File: config.mk
export PLATFORM = asap7
export DESIGN_NAME = frame_update_scheduler
export DESIGN_NICKNAME = d
export VERILOG_FILES = /design/src/rtl/frame_update_scheduler.sv
export SDC_FILE = /design/constraint.sdc
export NUM_CORES = 1
export LEC_CHECK = 0
export ABC_AREA = 1
export BUFFER_PORTS_ARGS = -buffer_cell BUFx4_ASAP7_75t_R
export CAP_MARGIN = 15
export CORE_UTILIZATION = 49
export CORNER = WC
export DETAILED_ROUTE_END_ITERATION = 6
export GPL_ROUTABILITY_DRIVEN = 0
export PLACE_DENSITY = 0.71
export SYNTH_ARGS = -nofsm -noshare
export SYNTH_HDL_FRONTEND = slang
export SYNTH_SLANG_ARGS = --single-unit
File: constraint.sdc
# times in ps, capacitances in fF
create_clock -name clk -period 810 [get_ports clk]
set_clock_uncertainty 15 [all_clocks]
set_input_delay 202.5 -clock clk [delete_from_list [all_inputs] [get_ports clk]]
set_output_delay 202.5 -clock clk [all_outputs]
set_load 1 [all_outputs]
File: src/rtl/frame_update_scheduler.sv
// Per-frame sequencer: on each accepted VSYNC fall, issues position, collision and game-state
// stages in order via start/done handshakes, with speed gating, overrun and timeout reporting.
module frame_update_scheduler #(
   parameter int unsigned TIMEOUT_CYCLES = 1024,
   parameter int unsigned FCNT_W         = 16
) (
   input  logic              clk,
   input  logic              rst_n,
   input  logic              vs,
   input  logic              enable,
   input  logic [2:0]        speed,
   output logic              pos_start,
   input  logic              pos_done,
   output logic              col_start,
   input  logic              col_done,
   output logic              st_start,
   input  logic              st_done,
   output logic              busy,
   output logic              frame_tick,
   output logic [FCNT_W-1:0] frame_cnt,
   output logic              overrun,
   output logic              timeout_err,
   input  logic              clear_err
);

   localparam int unsigned WCNT_W = $clog2(TIMEOUT_CYCLES);

   typedef enum logic [1:0] {StIdle, StPos, StCol, StSt} state_e;

   state_e            state_q, state_d;
   logic              vs_d_q;
   logic [WCNT_W-1:0] wait_q, wait_d;
   logic [2:0]        skip_q, skip_d;
   logic              fall, accept, first, expired, to_set;

   always_comb begin
      fall    = vs_d_q & ~vs;
      accept  = fall && (state_q == StIdle);
      // The first cycle of a stage is the one where the wait counter is still zero.
      first   = (wait_q == '0);
      expired = (wait_q == WCNT_W'(TIMEOUT_CYCLES - 1));
      state_d = state_q;
      to_set  = 1'b0;

      unique case (state_q)
         StIdle: begin
            if (accept && enable) state_d = (skip_q == 3'd0) ? StPos : StCol;
         end
         StPos: begin
            if (!first && pos_done) begin
               state_d = StCol;
            end else if (expired) begin
               state_d = StIdle;
               to_set  = 1'b1;
            end
         end
         StCol: begin
            if (!first && col_done) begin
               state_d = StSt;
            end else if (expired) begin
               state_d = StIdle;
               to_set  = 1'b1;
            end
         end
         StSt: begin
            if (!first && st_done) begin
               state_d = StIdle;
            end else if (expired) begin
               state_d = StIdle;
               to_set  = 1'b1;
            end
         end
         default: state_d = StIdle;
      endcase

      if ((state_d != state_q) || (state_q == StIdle)) wait_d = '0;
      else                                             wait_d = wait_q + WCNT_W'(1);

      skip_d = skip_q;
      if (!enable) begin
         skip_d = 3'd0;
      end else if (accept) begin
         skip_d = (skip_q >= (3'd7 - speed)) ? 3'd0 : skip_q + 3'd1;
      end
   end

   always_ff @(posedge clk or negedge rst_n) begin
      if (!rst_n) begin
         state_q     <= StIdle;
         vs_d_q      <= 1'b1;
         wait_q      <= '0;
         skip_q      <= 3'd0;
         pos_start   <= 1'b0;
         col_start   <= 1'b0;
         st_start    <= 1'b0;
         busy        <= 1'b0;
         frame_tick  <= 1'b0;
         frame_cnt   <= '0;
         overrun     <= 1'b0;
         timeout_err <= 1'b0;
      end else begin
         state_q    <= state_d;
         vs_d_q     <= vs;
         wait_q     <= wait_d;
         skip_q     <= skip_d;
         pos_start  <= (state_d == StPos) && (state_q != StPos);
         col_start  <= (state_d == StCol) && (state_q != StCol);
         st_start   <= (state_d == StSt) && (state_q != StSt);
         busy       <= (state_d != StIdle);
         frame_tick <= accept;
         if (accept) frame_cnt <= frame_cnt + FCNT_W'(1);
         // Sticky flags: a new event in the clearing cycle wins over clear_err.
         if (fall && (state_q != StIdle)) overrun <= 1'b1;
         else if (clear_err)               overrun <= 1'b0;
         if (to_set)         timeout_err <= 1'b1;
         else if (clear_err) timeout_err <= 1'b0;
      end
   end

endmodule

# Yosys cells after proc, flatten, opt, wreduce, memory -nomap -nowiden
# Cells that the tools add are included.
totals:
  reg_bits: 39
  out_inout_bits: 23
classes:
  add_sub_neg: 4
  order_cmp: 1
  eq_ne: 12
  muxes: 19
  bitwise_logic: 2
  reduce_logical: 18
ops:
  columns: ["operator", "count"]
  rows:
  - ["$add 16x1->16 const B", 1]
  - ["$mux 2", 6]
  - ["$add 10x1->10 const B", 1]
  - ["$eq 10x10->1 const B", 1]
  - ["$logic_not 10->1", 1]
  - ["$mux 10", 1]
  - ["$logic_and 1x1->1", 9]
  - ["$mux 3", 3]
  - ["$eq 2x2->1 const B", 4]
  - ["$pmux 2 s4", 1]
  - ["$reduce_bool 2->1", 4]
  - ["$mux 1", 7]
  - ["$eq 2x1->1 const B", 2]
  - ["$ne 2x1->1 const B", 2]
  - ["$ne 2x2->1 const B", 2]
  - ["$add 3x1->3 const B", 1]
  - ["$ge 3x3->1", 1]
  - ["$logic_not 3->1", 1]
  - ["$pmux 1 s3", 1]
  - ["$sub 3x3->3 const A", 1]
  - ["$logic_not 2->1", 1]
  - ["$ne 2x2->1", 1]
  - ["$and 1x1->1", 1]
  - ["$logic_not 1->1", 1]
  - ["2 further kinds", 2]

# Longest topological paths before layout
# Gate-level depths: netlist of the first run.
depth:
  ltp_word: 9
  depth_mapped: 10
  mapped_depth_nobuf: 9

# Least setup slack after synthesis of the first run
# OpenSTA, ideal clock, no wires.
synth_timing:
  path_type: "input to register"
  startpoint: "in vs"
  endpoint: "reg frame_cnt[12]"
  setup_time_ps: 35.8
  arrival_ps: 469.0
  path_slack_ps: 290.2
  cell_stages: 8
  cell_sequence: "INVx2 > NAND2x2 > NOR2x2 > AND3x1 > AND3x4 > AND3x1 > NOR2x1 > NOR2x1"
synth_between:
  elab_chain_cells: 3
synth_lines:
  columns: ["item", "line", "rtl"]
  rows:
  - ["start: declaration", "9", "input logic vs,"]
  - ["$not 1->1", "37", "fall = vs_d_q & ~vs;"]
  - ["$and 1x1->1", "37", null]
  - ["$logic_and 1x1->1", "38", "accept = fall && (state_q == StIdle);"]
  - ["named net accept", "34", "logic fall, accept, first, expired, to_set;"]
  - ["end signal: assignment", "111", "if (accept) frame_cnt <= frame_cnt + FCNT_W'(1);"]
  - ["end: declaration", "20", "output logic [FCNT_W-1:0] frame_cnt,"]
# The timed path passes the listed nets, and every way through them passes these cells.
# A chain may end at the register's enable or synchronous reset.

# Worst setup path in the final report of the first run
layout_timing:
  startpoint: "in vs"
  endpoint: "reg wait_q[0]"
layout_between:
  elab_chain_cells: 9
layout_lines:
  columns: ["item", "line", "rtl"]
  rows:
  - ["$not 1->1", "37", null]
  - ["$and 1x1->1", "37", null]
  - ["$logic_and 1x1->1", "38", null]
  - ["named net accept", "34", null]
  - ["$logic_and 1x1->1", "47", "if (accept && enable) state_d = (skip_q == 3'd0) ? StPos : StCol;"]
  - ["$mux 2", "47", null]
  - ["$pmux 2 s4", "45", "unique case (state_q)"]
  - ["named net state_d[0]", "30", "state_e state_q, state_d;"]
  - ["$ne 2x2->1", "76", "if ((state_d != state_q) || (state_q == StIdle)) wait_d = '0;"]
  - ["$logic_or 1x1->1", "76", null]
  - ["$mux 10", "76", null]
  - ["named net wait_d[0]", "32", "logic [WCNT_W-1:0] wait_q, wait_d;"]
  - ["end signal: assignment", "104", "wait_q <= wait_d;"]
  - ["end: declaration", "32", null]
# The timed path passes the listed nets, and every way through them passes these cells.

==> qor.txt, run 1 <==
Post-CTS resize count = 0
Critical-path cell list = BUFx4 > INVx2 > NAND2x2 > NOR2x2 > INVx8 > NOR3x2 > AOI21x1 > NAND2x2 > AOI21x1 > BUFx2 > NOR3x2
Final wirelength = 519 µm
WS Path Type = input pin to flip-flop
Area Overhead vs Synth = 19.42%
Core ar. = 67.80 µm²
Final ANT Viol Nets = 0
Antenna diodes = 0
Die footprint = 108.6 µm²
Root buf cell = BUFx2
Setup TNS = 0 ps
Clk slew on worst S/H paths = 47 ps
CP delay by family, top = buffers and inverters
Die extent in y = 10.42 µm
Mapped Area = 34.76 µm²
Setup Fix Bufs, Post-CTS = 0
CP max stage delay = 108 ps
Fin. Hold Viols = 0
Synth warn = 1
Leakage power figure = 420.2 nW
CTS tree = done
Die Width = 10.42 µm
Ports = 34
Post-synthesis simple-gate area fraction = 32.76%
Endpoint class of the critical path = flip-flop
CP Data Arrival Time = 600 ps
Drt initial violations = 48
Crit Path Max Fanout = 10
Hold_buf cts = 0
Nets = 313
GR peak layer = M3
Buffers & Inverters on Critical Path = 4
M2 WL = 188 µm
Post-synthesis xor/xnor area fraction = 7.844%
NetSw = 0.07004 mW
Clock Power Share = 12.4%
Vias in the first global route = 2,075
GRT M4 Usage = 1.589%
Routed M3 length = 275 µm
Min-Delay Path Class = flip-flop to flip-flop
PwrDens = 3641 nW/µm²
Synth Register Bits = 39
Global Route Usage Sum = 6.334%
Cell count after synthesis = 226
Largest family of logic cells by synthesized area = simple AND/OR/NAND/NOR gates
Final min period = 549.4 ps
Crit path launch type = input pin
Fin crit share = 67.83%
Status = complete, no violations
Initial core utilization = 51.27%
CTS buffer count = 5
WL/cell = 1.438 µm
Adder-cell share of the synthesized area = 0.3775%
Compound-Gate Fraction of Synth Area = 9.018%
Total gr overflow = 0
Logic pwr share = 53.5%
Avg Inst Size Synth = 0.1538 µm²
RSZ-0062 raised after global routing = no
Pint = 0.08069 mW
Max Slew Vio Count = 0
Via count = 2,065
Deepest clock path buffer count = 2
Slowest CP cell = BUFx2
Post-synth cell types = 33
Max_cap viols = 0
DR WL M4 = 38 µm
Dpl cells = 355
Worst VDD drop = 1600 µV
M2 Use GR = 13.29%
First-pass iteration count of the detailed router = 2
IO buf count = 33
Sw Share = 46.34%
First-pass GRT wire length = 907 µm
Slew @ Worst Pin = 204.9 ps
CTS H-tree depth = 2
Share of cells above drive strength 1 = 30.23%
Largest net degree at the start of global routing = 40
Worst path required time = 861 ps
Cell row count = 30
Worst-Skew Late Latency = 77 ps
Sequential power share = 34.1%
Detail Placement HPWL = 418.2 µm
M3 usage = 13.72%
Fmax = 1820 MHz
Register area share after synthesis = 42.53%
Via density per instance = 5.720
Sink Count = 39
Fin cells = 361
Worst relative slew slack = 35.98%
Number of setup violations in the final report = 0
Post-route DRC violation count = 0
## layout by cell type (no fill, tap or decap), types with 2 or more instances in the layout
| cell | n |
|---|---|
| AOI21x1 | 12 |
| NOR2x1 | 23 |
| AO21x1 | 4 |
| NOR2x2 | 2 |
| BUFx2 | 7 |
| XOR2x2 | 14 |
| OR2x2 | 2 |
| NAND3x1 | 3 |
| AND4x1 | 2 |
| NAND2x1 | 22 |
| INVx2 | 2 |
| OA21x2 | 3 |
| AND3x1 | 10 |
| TIEHIx1 | 39 |
| INVx1 | 40 |
| NOR3x2 | 11 |
| DFFASRHQNx1 | 39 |
| XNOR2x2 | 3 |
| BUFx4 | 33 |
| NAND2x2 | 4 |
| AND2x2 | 5 |
| OAI21x1 | 5 |
| OR3x1 | 7 |
## final timing paths
kind	to	slack, ps	start	depth (start not counted)
worst min register to register	frame_cnt[9]$_DFFE_PN0P_	69	frame_cnt[9]$_DFFE_PN0P_	1
worst max register to register	wait_q[0]$_DFF_PN0_	268	state_q[1]$_DFF_PN0_	9
min in group asynchronous	skip_q[2]$_DFFE_PN0P_	129	rst_n	1
max in group asynchronous	vs_d_q$_DFF_PN1_	577	rst_n	1
worst max-delay path	wait_q[0]$_DFF_PN0_	261	vs	11
worst min-delay path	frame_cnt[9]$_DFFE_PN0P_	69	frame_cnt[9]$_DFFE_PN0P_	1
## sequential cells by signal (all words and copies together) (netlist names)
name / flops
skip_q: 3
busy: 1
state_q: 2
col_start: 1
st_start: 1
pos_start: 1
frame_cnt: 16
timeout_err: 1
wait_q: 10
frame_tick: 1
overrun: 1
vs_d_q: 1
## cells in the mapped netlist, drive strengths merged
cell type | n | area, µm²
INV | 43 | 2.012
DFFASRHQN | 39 | 14.78
NAND2 | 26 | 2.508
NOR2 | 25 | 2.304
XOR2 | 14 | 2.245
AOI21 | 12 | 1.400
NOR3 | 12 | 3.368
AND3 | 11 | 1.079
OR3 | 7 | 0.6124
AND2 | 5 | 0.4374
OAI21 | 5 | 0.5832
AO21 | 4 | 0.3499
BUF | 3 | 0.5395
NAND3 | 3 | 0.4811
OA21 | 3 | 0.3062
OR2 | 3 | 0.2916
XNOR2 | 3 | 0.4811
AND4 | 2 | 0.2041
AO31 | 1 | 0.2333
AO32 | 1 | 0.1166
AOI22 | 1 | 0.1458
MAJ | 1 | 0.1312
OR4 | 1 | 0.1021
TIEHI | 1 | 0.04374
## kinds of logic after synthesis
family | count (synthesis)
other | 1
buffers and inverters | 46
adders and majority gates | 1
DFF | 39
AOI/OAI and AO/OA | 27
xor gates and xnor gates | 17
and+or+nand+nor | 95
## area by class of cell
class | instances | area, µm²
well taps | 60 | 1.750
flip-flops and latches | 39 | 14.78
fillers | 374 | 26.29
repair buffers | 34 | 3.441
multi-input cells | 140 | 17.38
tie cells | 39 | 1.706
clock buffers | 6 | 0.4374
inverters | 43 | 2.012
## layer usage
layer,up-vias,share of wire (%)
M1,801,-
M6,0,0
M2,1133,36
M3,104,53
M7,-,0
M4,27,7.3
M5,0,3.1
## metrics by stage
step / hold slack (ps) / cell area (µm²) / util [%] / power (mW) / setup WS [ps]
2_1_floorplan: 65.94 / 36.42 / - / 0.1245 / 290.2
3_3_place_gp: 69.76 / 41.07 / 60.58 / 0.1337 / 179.9
3_5_place_dp: 70.42 / 41.07 / 60.58 / 0.1340 / 175.5
4_1_cts: 69.60 / 41.51 / 61.23 / 0.1526 / 264.5
5_1_grt: 72.97 / 41.51 / 61.23 / 0.1573 / 246.0
6_report: 69.27 / 41.51 / 61.23 / 0.1512 / 260.6
## power by group through the flow
stage / clock network, mW / registers [mW] / logic, mW
after floorplan: 0 / 0.0519 / 0.0727
after global placement: 0 / 0.0527 / 0.0810
after detailed placement: 0 / 0.0527 / 0.0813
after CTS: 0.0194 / 0.0516 / 0.0816
after global routing: 0.0201 / 0.0521 / 0.0851
final: 0.0188 / 0.0515 / 0.0809
Note: power is estimated with default switching activity, not from simulation.
==> inputs of run 2 (changes only) <==
==> constraint.sdc (replaced) <==
# times in ps, capacitances in fF
create_clock -name clk -period 565 [get_ports clk]
set_clock_uncertainty 15 [all_clocks]
set_input_delay 141.25 -clock clk [delete_from_list [all_inputs] [get_ports clk]]
set_output_delay 141.25 -clock clk [all_outputs]
set_load 1 [all_outputs]
==> qor.txt, run 2 (synthesized netlist as in run 1, its figures left out) <==
Status = complete, no violations
Leakage power figure = 428.2 nW (+1.9%)
Pint = 0.1233 mW (+53%)
Share of cells above drive strength 1 = 30.69% (+0.46 points)
Setup TNS = 0 ps (unchanged)
Final ANT Viol Nets = 0 (unchanged)
PwrDens = 5457 nW/µm² (+50%)
Root buf cell = BUFx2
Buffers & Inverters on Critical Path = 0 (-4)
Die footprint = 108.6 µm² (unchanged)
Setup Fix Bufs, Post-CTS = 0 (unchanged)
Area Overhead vs Synth = 20.51%
Post-route DRC violation count = 0 (unchanged)
Crit path launch type = flip-flop
Drt initial violations = 32 (-33%)
Util after Layout = 61.78% (+0.56 points)
Worst relative slew slack = 34.86% (-1.1 points)
Worst path required time = 627 ps (-234 ps)
Core ar. = 67.80 µm² (unchanged)
Vias in the first global route = 1,994 (-3.9%)
WL/cell = 1.408 µm (-2.1%)
Most frequent CP cell = NAND2x1
RSZ-0062 raised after global routing = no
WS Path Type = flip-flop to flip-flop
Endpoint class of the critical path = flip-flop
Antenna diodes = 0 (unchanged)
Largest register FFs = 16 (unchanged)
CP delay by family, top = simple AND/OR/NAND/NOR gates
Biggest register = frame_cnt
DR WL M4 = 34 µm (-11%)
Reg2Reg Depth = 7 (-2)
NetSw = 0.1048 mW (+50%)
Worst reg-to-reg setup slack = 59 ps (-210 ps)
Sw Share = 45.86% (-0.48 points)
Slew @ Worst Pin = 208.4 ps (+3.572 ps)
Fin. Hold Viols = 0 (unchanged)
CTS tree = done
Largest net degree at the start of global routing = 40 (unchanged)
Clk slew on worst S/H paths = 62 ps (+15 ps)
Final min period = 506.2 ps
Worst-Skew Late Latency = 83 ps (+6 ps)
Routed M3 length = 259 µm (-5.8%)
Post-route cell area = 41.89 µm² (+0.91%)
Number of setup violations in the final report = 0 (unchanged)
Hold depth = 1 (unchanged)
CP max stage delay = 132 ps (+24 ps)
Final wirelength = 511 µm (-1.5%)
Via density per instance = 5.587 (-2.3%)
Max Slew Vio Count = 0 (unchanged)
Commonest cells after routing, fill and taps aside = INVx1, DFFASRHQNx1, TIEHIx1
Multi-input gate area = 17.38 µm² (unchanged)
Cell row count = 30 (unchanged)
Critical-path cell list = NAND2x1 > NOR3x1 > NAND2x1 > NAND2x1 > OAI21x1 > AO31x2 > NOR3x2
Crit Path Max Fanout = 10 (unchanged)
Deepest clock path buffer count = 2 (unchanged)
Logic pwr share = 51.4% (-2.1 points)
M2 WL = 190 µm (+1.1%)
Min-Delay Path Class = input pin to flip-flop
Hold_buf cts = 0 (unchanged)
First-pass iteration count of the detailed router = 3 (+1)
First-pass GRT wire length = 884 µm (-2.5%)
Fin crit share = 89.59%
Die Width = 10.42 µm (unchanged)
Clock Power Share = 16.3% (+3.9 points)
Die extent in y = 10.42 µm (unchanged)
Worst VDD drop = 1799 µV (+12%)
Sequential standard cell area = 14.78 µm² (unchanged)
Ports = 34 (unchanged)
Largest regs = frame_cnt: 16 flops, wait_q: 10 flops, skip_q: 3 flops
Total gr overflow = 0 (unchanged)
Sink Count = 39 (unchanged)
Layout fillers = 387 (+3.5%)
Initial core utilization = 51.27% (unchanged)
CTS buffer count = 5 (unchanged)
CTS H-tree depth = 2 (unchanged)
CP Data Arrival Time = 568 ps (-32 ps)
Fmax = 1975 MHz
Detail Placement HPWL = 403.1 µm (-3.6%)
Sequential power share = 32.3% (-1.8 points)
Uppermost routed layer = M5
Post-CTS resize count = 0 (unchanged)
Global Route Usage Sum = 6.326% (-0.0074 points)
Dpl cell area = 41.14 µm² (+0.18%)
Most common cell after layout, fill and taps aside = INVx1
Nets = 313 (unchanged)
IO buf count = 33 (unchanged)
Via count = 2,028 (-1.8%)
Max_cap viols = 0 (unchanged)
Critical path depth in cells = 7 (-4)
Slowest CP cell = AO31x2
## run 2: power by group through the flow
stage          Sequential, mW  Clock (mW)  Combinational, mW
2_1_floorplan          0.0743           0              0.104
3_3_place_gp           0.0753           0              0.118
3_5_place_dp           0.0755           0              0.118
4_1_cts                0.0739      0.0377              0.119
5_1_grt                0.0748      0.0397              0.124
6_report               0.0738      0.0373              0.118
## run 2: path summary, 6_finish.rpt
check	from	end
worst min register to register	frame_cnt[9]$_DFFE_PN0P_	frame_cnt[9]$_DFFE_PN0P_
worst max register to register	wait_q[5]$_DFF_PN0_	wait_q[9]$_DFF_PN0_
worst min-delay path	vs	vs_d_q$_DFF_PN1_
min in group asynchronous	rst_n	skip_q[0]$_DFFE_PN0P_
worst max-delay path	wait_q[5]$_DFF_PN0_	wait_q[9]$_DFF_PN0_
max in group asynchronous	rst_n	vs_d_q$_DFF_PN1_
## run 2: through the flow
step | setup WS [ps] | total power [mW] | std cells | hold slack [ps]
6_report | 58.79 | 0.2286 | 363 | 44.82
4_1_cts | 53.73 | 0.2303 | 363 | 42.34
3_3_place_gp | 39.68 | 0.1931 | 355 | 69.83
3_5_place_dp | 33.72 | 0.1937 | 355 | 70.43
5_1_grt | 39.67 | 0.2384 | 363 | 37.06
2_1_floorplan | 106.5 | 0.1784 | 264 | 65.94
## run 2: cell type report
type / instances / area share [%]
multi-input combinational: 140 / 41.49
sequential: 39 / 35.29
timing repair buffer: 34 / 8.388
inverter: 43 / 4.803
tap: 60 / 4.177
tie: 39 / 4.072
clock buffer: 6 / 1.357
clock inverter: 2 / 0.4177
## run 2: per-layer routing
layer | global-route usage (%) | up-vias
M1 | - | 805
M2 | 13.21 | 1113
M3 | 12.87 | 83
M4 | 2.033 | 27
M5 | 2.844 | 0
M6 | 0 | 0
M7 | 0 | -
==> inputs of run 3 (changes only) <==
==> constraint.sdc (replaced) <==
# times in ps, capacitances in fF
create_clock -name clk -period 565 [get_ports clk]
set_clock_uncertainty 15 [all_clocks]
set_input_delay 28.25 -clock clk [delete_from_list [all_inputs] [get_ports clk]]
set_output_delay 28.25 -clock clk [all_outputs]
set_load 1 [all_outputs]
==> qor.txt, run 3 (synthesized netlist as in run 1, its figures left out) <==
Worst VDD drop = 1884 µV (+4.7%)
Worst relative slew slack = 69.49% (+35 points)
Ports = 34 (unchanged)
WL/cell = 1.410 µm (+0.13%)
Final ANT Viol Nets = 0 (unchanged)
Post-route DRC violation count = 0 (unchanged)
Crit Path Max Fanout = 10 (unchanged)
Clk slew on worst S/H paths = 56 ps (-6 ps)
Cell row count = 30 (unchanged)
CTS H-tree depth = 2 (unchanged)
Total gr overflow = 0 (unchanged)
First-pass iteration count of the detailed router = 3 (unchanged)
Capture point of the worst reg-to-reg path = wait_q[9]$_DFF_PN0_
Via count = 2,093 (+3.2%)
Deepest clock path buffer count = 2 (unchanged)
RSZ-0062 raised after global routing = no
Largest regs = frame_cnt: 16 flops, wait_q: 10 flops, skip_q: 3 flops
Hold Slack = 3.650 ps (-41.17 ps)
Status = complete, no violations
IO buf count = 33 (unchanged)
Launch point of the worst path = wait_q[0]$_DFF_PN0_
Reg2reg start = wait_q[0]$_DFF_PN0_
Setup crit end = wait_q[9]$_DFF_PN0_
Total power = 0.2326 mW (+1.7%)
Leakage power figure = 446.9 nW (+4.4%)
CTS buffer count = 5 (unchanged)
Reg2Reg Depth = 9 (+2)
Fmax = 2053 MHz (+3.9%)
First-pass GRT wire length = 903 µm (+2.1%)
Die Width = 10.42 µm (unchanged)
Share of cells above drive strength 1 = 33.54% (+2.9 points)
Hold_buf cts = 12 (+12)
Max_cap viols = 0 (unchanged)
CTS tree = done
Root buf cell = BUFx2
Largest register FFs = 16 (unchanged)
Antenna diodes = 0 (unchanged)
Most common cell after layout, fill and taps aside = INVx1
Critical path depth in cells = 9 (+2)
PwrDens = 5406 nW/µm² (-0.95%)
Max Slew Vio Count = 0 (unchanged)
Util after Layout = 63.46% (+1.7 points)
Slew @ Worst Pin = 97.65 ps (-110.8 ps)
Dpl cells = 356 (+0.28%)
Sink Count = 39 (unchanged)
Endpoint class of the critical path = flip-flop
Critical-path cell list = NOR2x2 > NAND2x2 > NOR2x1 > NAND2x1 > AOI21x1 > NAND2x2 > AOI21x1 > BUFx5 > NOR3x2
Worst-Skew Late Latency = 80 ps (-3 ps)
Via density per instance = 5.566 (-0.36%)
CP delay by family, top = simple AND/OR/NAND/NOR gates
Die extent in y = 10.42 µm (unchanged)
Crit path launch type = flip-flop
Nets = 327 (+4.5%)
Setup Fix Bufs, Post-CTS = 0 (unchanged)
Slowest CP cell = DFFASRHQNx1
Setup TNS = 0 ps (unchanged)
Area Overhead vs Synth = 23.78%
Core ar. = 67.80 µm² (unchanged)
Drt initial violations = 35 (+9.4%)
CP max stage delay = 122 ps (-10 ps)
Final wirelength = 530 µm (+3.7%)
Number of setup violations in the final report = 0 (unchanged)
Fin cells = 376 (+3.6%)
Vias in the first global route = 2,108 (+5.7%)
Die footprint = 108.6 µm² (unchanged)
Buffers & Inverters on Critical Path = 1 (+1)
Final min period = 487.0 ps (-19.20 ps)
Largest net degree at the start of global routing = 40 (unchanged)
Fin crit share = 86.20% (-3.4 points)
Initial core utilization = 51.27% (unchanged)
Min-Delay Path Class = input pin to asynchronous set/reset pin
Biggest register = frame_cnt
Worst path required time = 599 ps (-27 ps)
Detail Placement HPWL = 428.9 µm (+6.4%)
Worst reg-to-reg setup slack = 78 ps (+19 ps)
Commonest cells after routing, fill and taps aside = INVx1, DFFASRHQNx1, TIEHIx1
WS Path Type = flip-flop to flip-flop
CP Data Arrival Time = 521 ps (-47 ps)
Fin. Hold Viols = 0 (unchanged)
Global Route Usage Sum = 6.470% (+0.14 points)
[run 3: cell types whose count changed in the layout (fill, tap and decap cells not counted)]
cell	before	now
INVx5	1	0
BUFx6f	1	2
BUFx2	5	17
BUFx8	0	1
INVx3	1	0
BUFx5	0	1
[run 3: power breakdown]
part / leakage [nW] / switching [mW] / total, mW / internal (mW)
logic: 356 / 0.0720 / 0.122 / 0.0494
registers: 78.9 / 0.0112 / 0.0739 / 0.0626
clock network: 12.3 / 0.0194 / 0.0370 / 0.0175
total: 447 / 0.103 / 0.233 / 0.130
[run 3: worst min-delay path by stage]
stage | endpoint | start | slack [ps] | cells after the start
global route | frame_cnt[3]$_DFFE_PN0P_ | rst_n | 1 | 4
finish | frame_cnt[15]$_DFFE_PN0P_ | rst_n | 4 | 4
floorplan | vs_d_q$_DFF_PN1_ | rst_n | -30 | 0
CTS | st_start$_DFF_PN0_ | col_done | 2 | 4
global placement | vs_d_q$_DFF_PN1_ | vs | 35 | 1
detailed placement | vs_d_q$_DFF_PN1_ | vs | 35 | 1
[run 3: cell type report]
class                      count  area [µm²]
fill                         360       24.77
multi-input combinational    140       17.38
sequential                    39       14.78
timing repair buffer          48       4.651
inverter                      43       2.012
tap                           60       1.750
tie                           39       1.706
clock buffer                   7      0.7436
[run 3: layer usage]
layer	global-route usage, %	wire length, µm	vias to the layer above	part of all wire (%)
M7	0	0	-	0
M6	0	0	0	0
M5	2.729	23	0	4.3
M4	1.848	39	28	7.4
M3	13.98	281	92	53
M2	12.91	185	1143	35
M1	-	-	830	-
[run 3: metrics by stage]
stage	setup WS [ps]	cell area (µm²)
2_1_floorplan	122.2	36.42
3_3_place_gp	86.15	41.26
3_5_place_dp	81.70	41.26
4_1_cts	74.87	42.95
5_1_grt	56.11	43.03
6_report	77.99	43.03
[run 3: worst reg2reg max path, delay by kind of cell (launching register included)]
kind	cells	stage delay [ps]
and+or+nand+nor	6	204
buffers and inverters	1	67
DFF	1	122
AOI/OAI and AO/OA	2	51
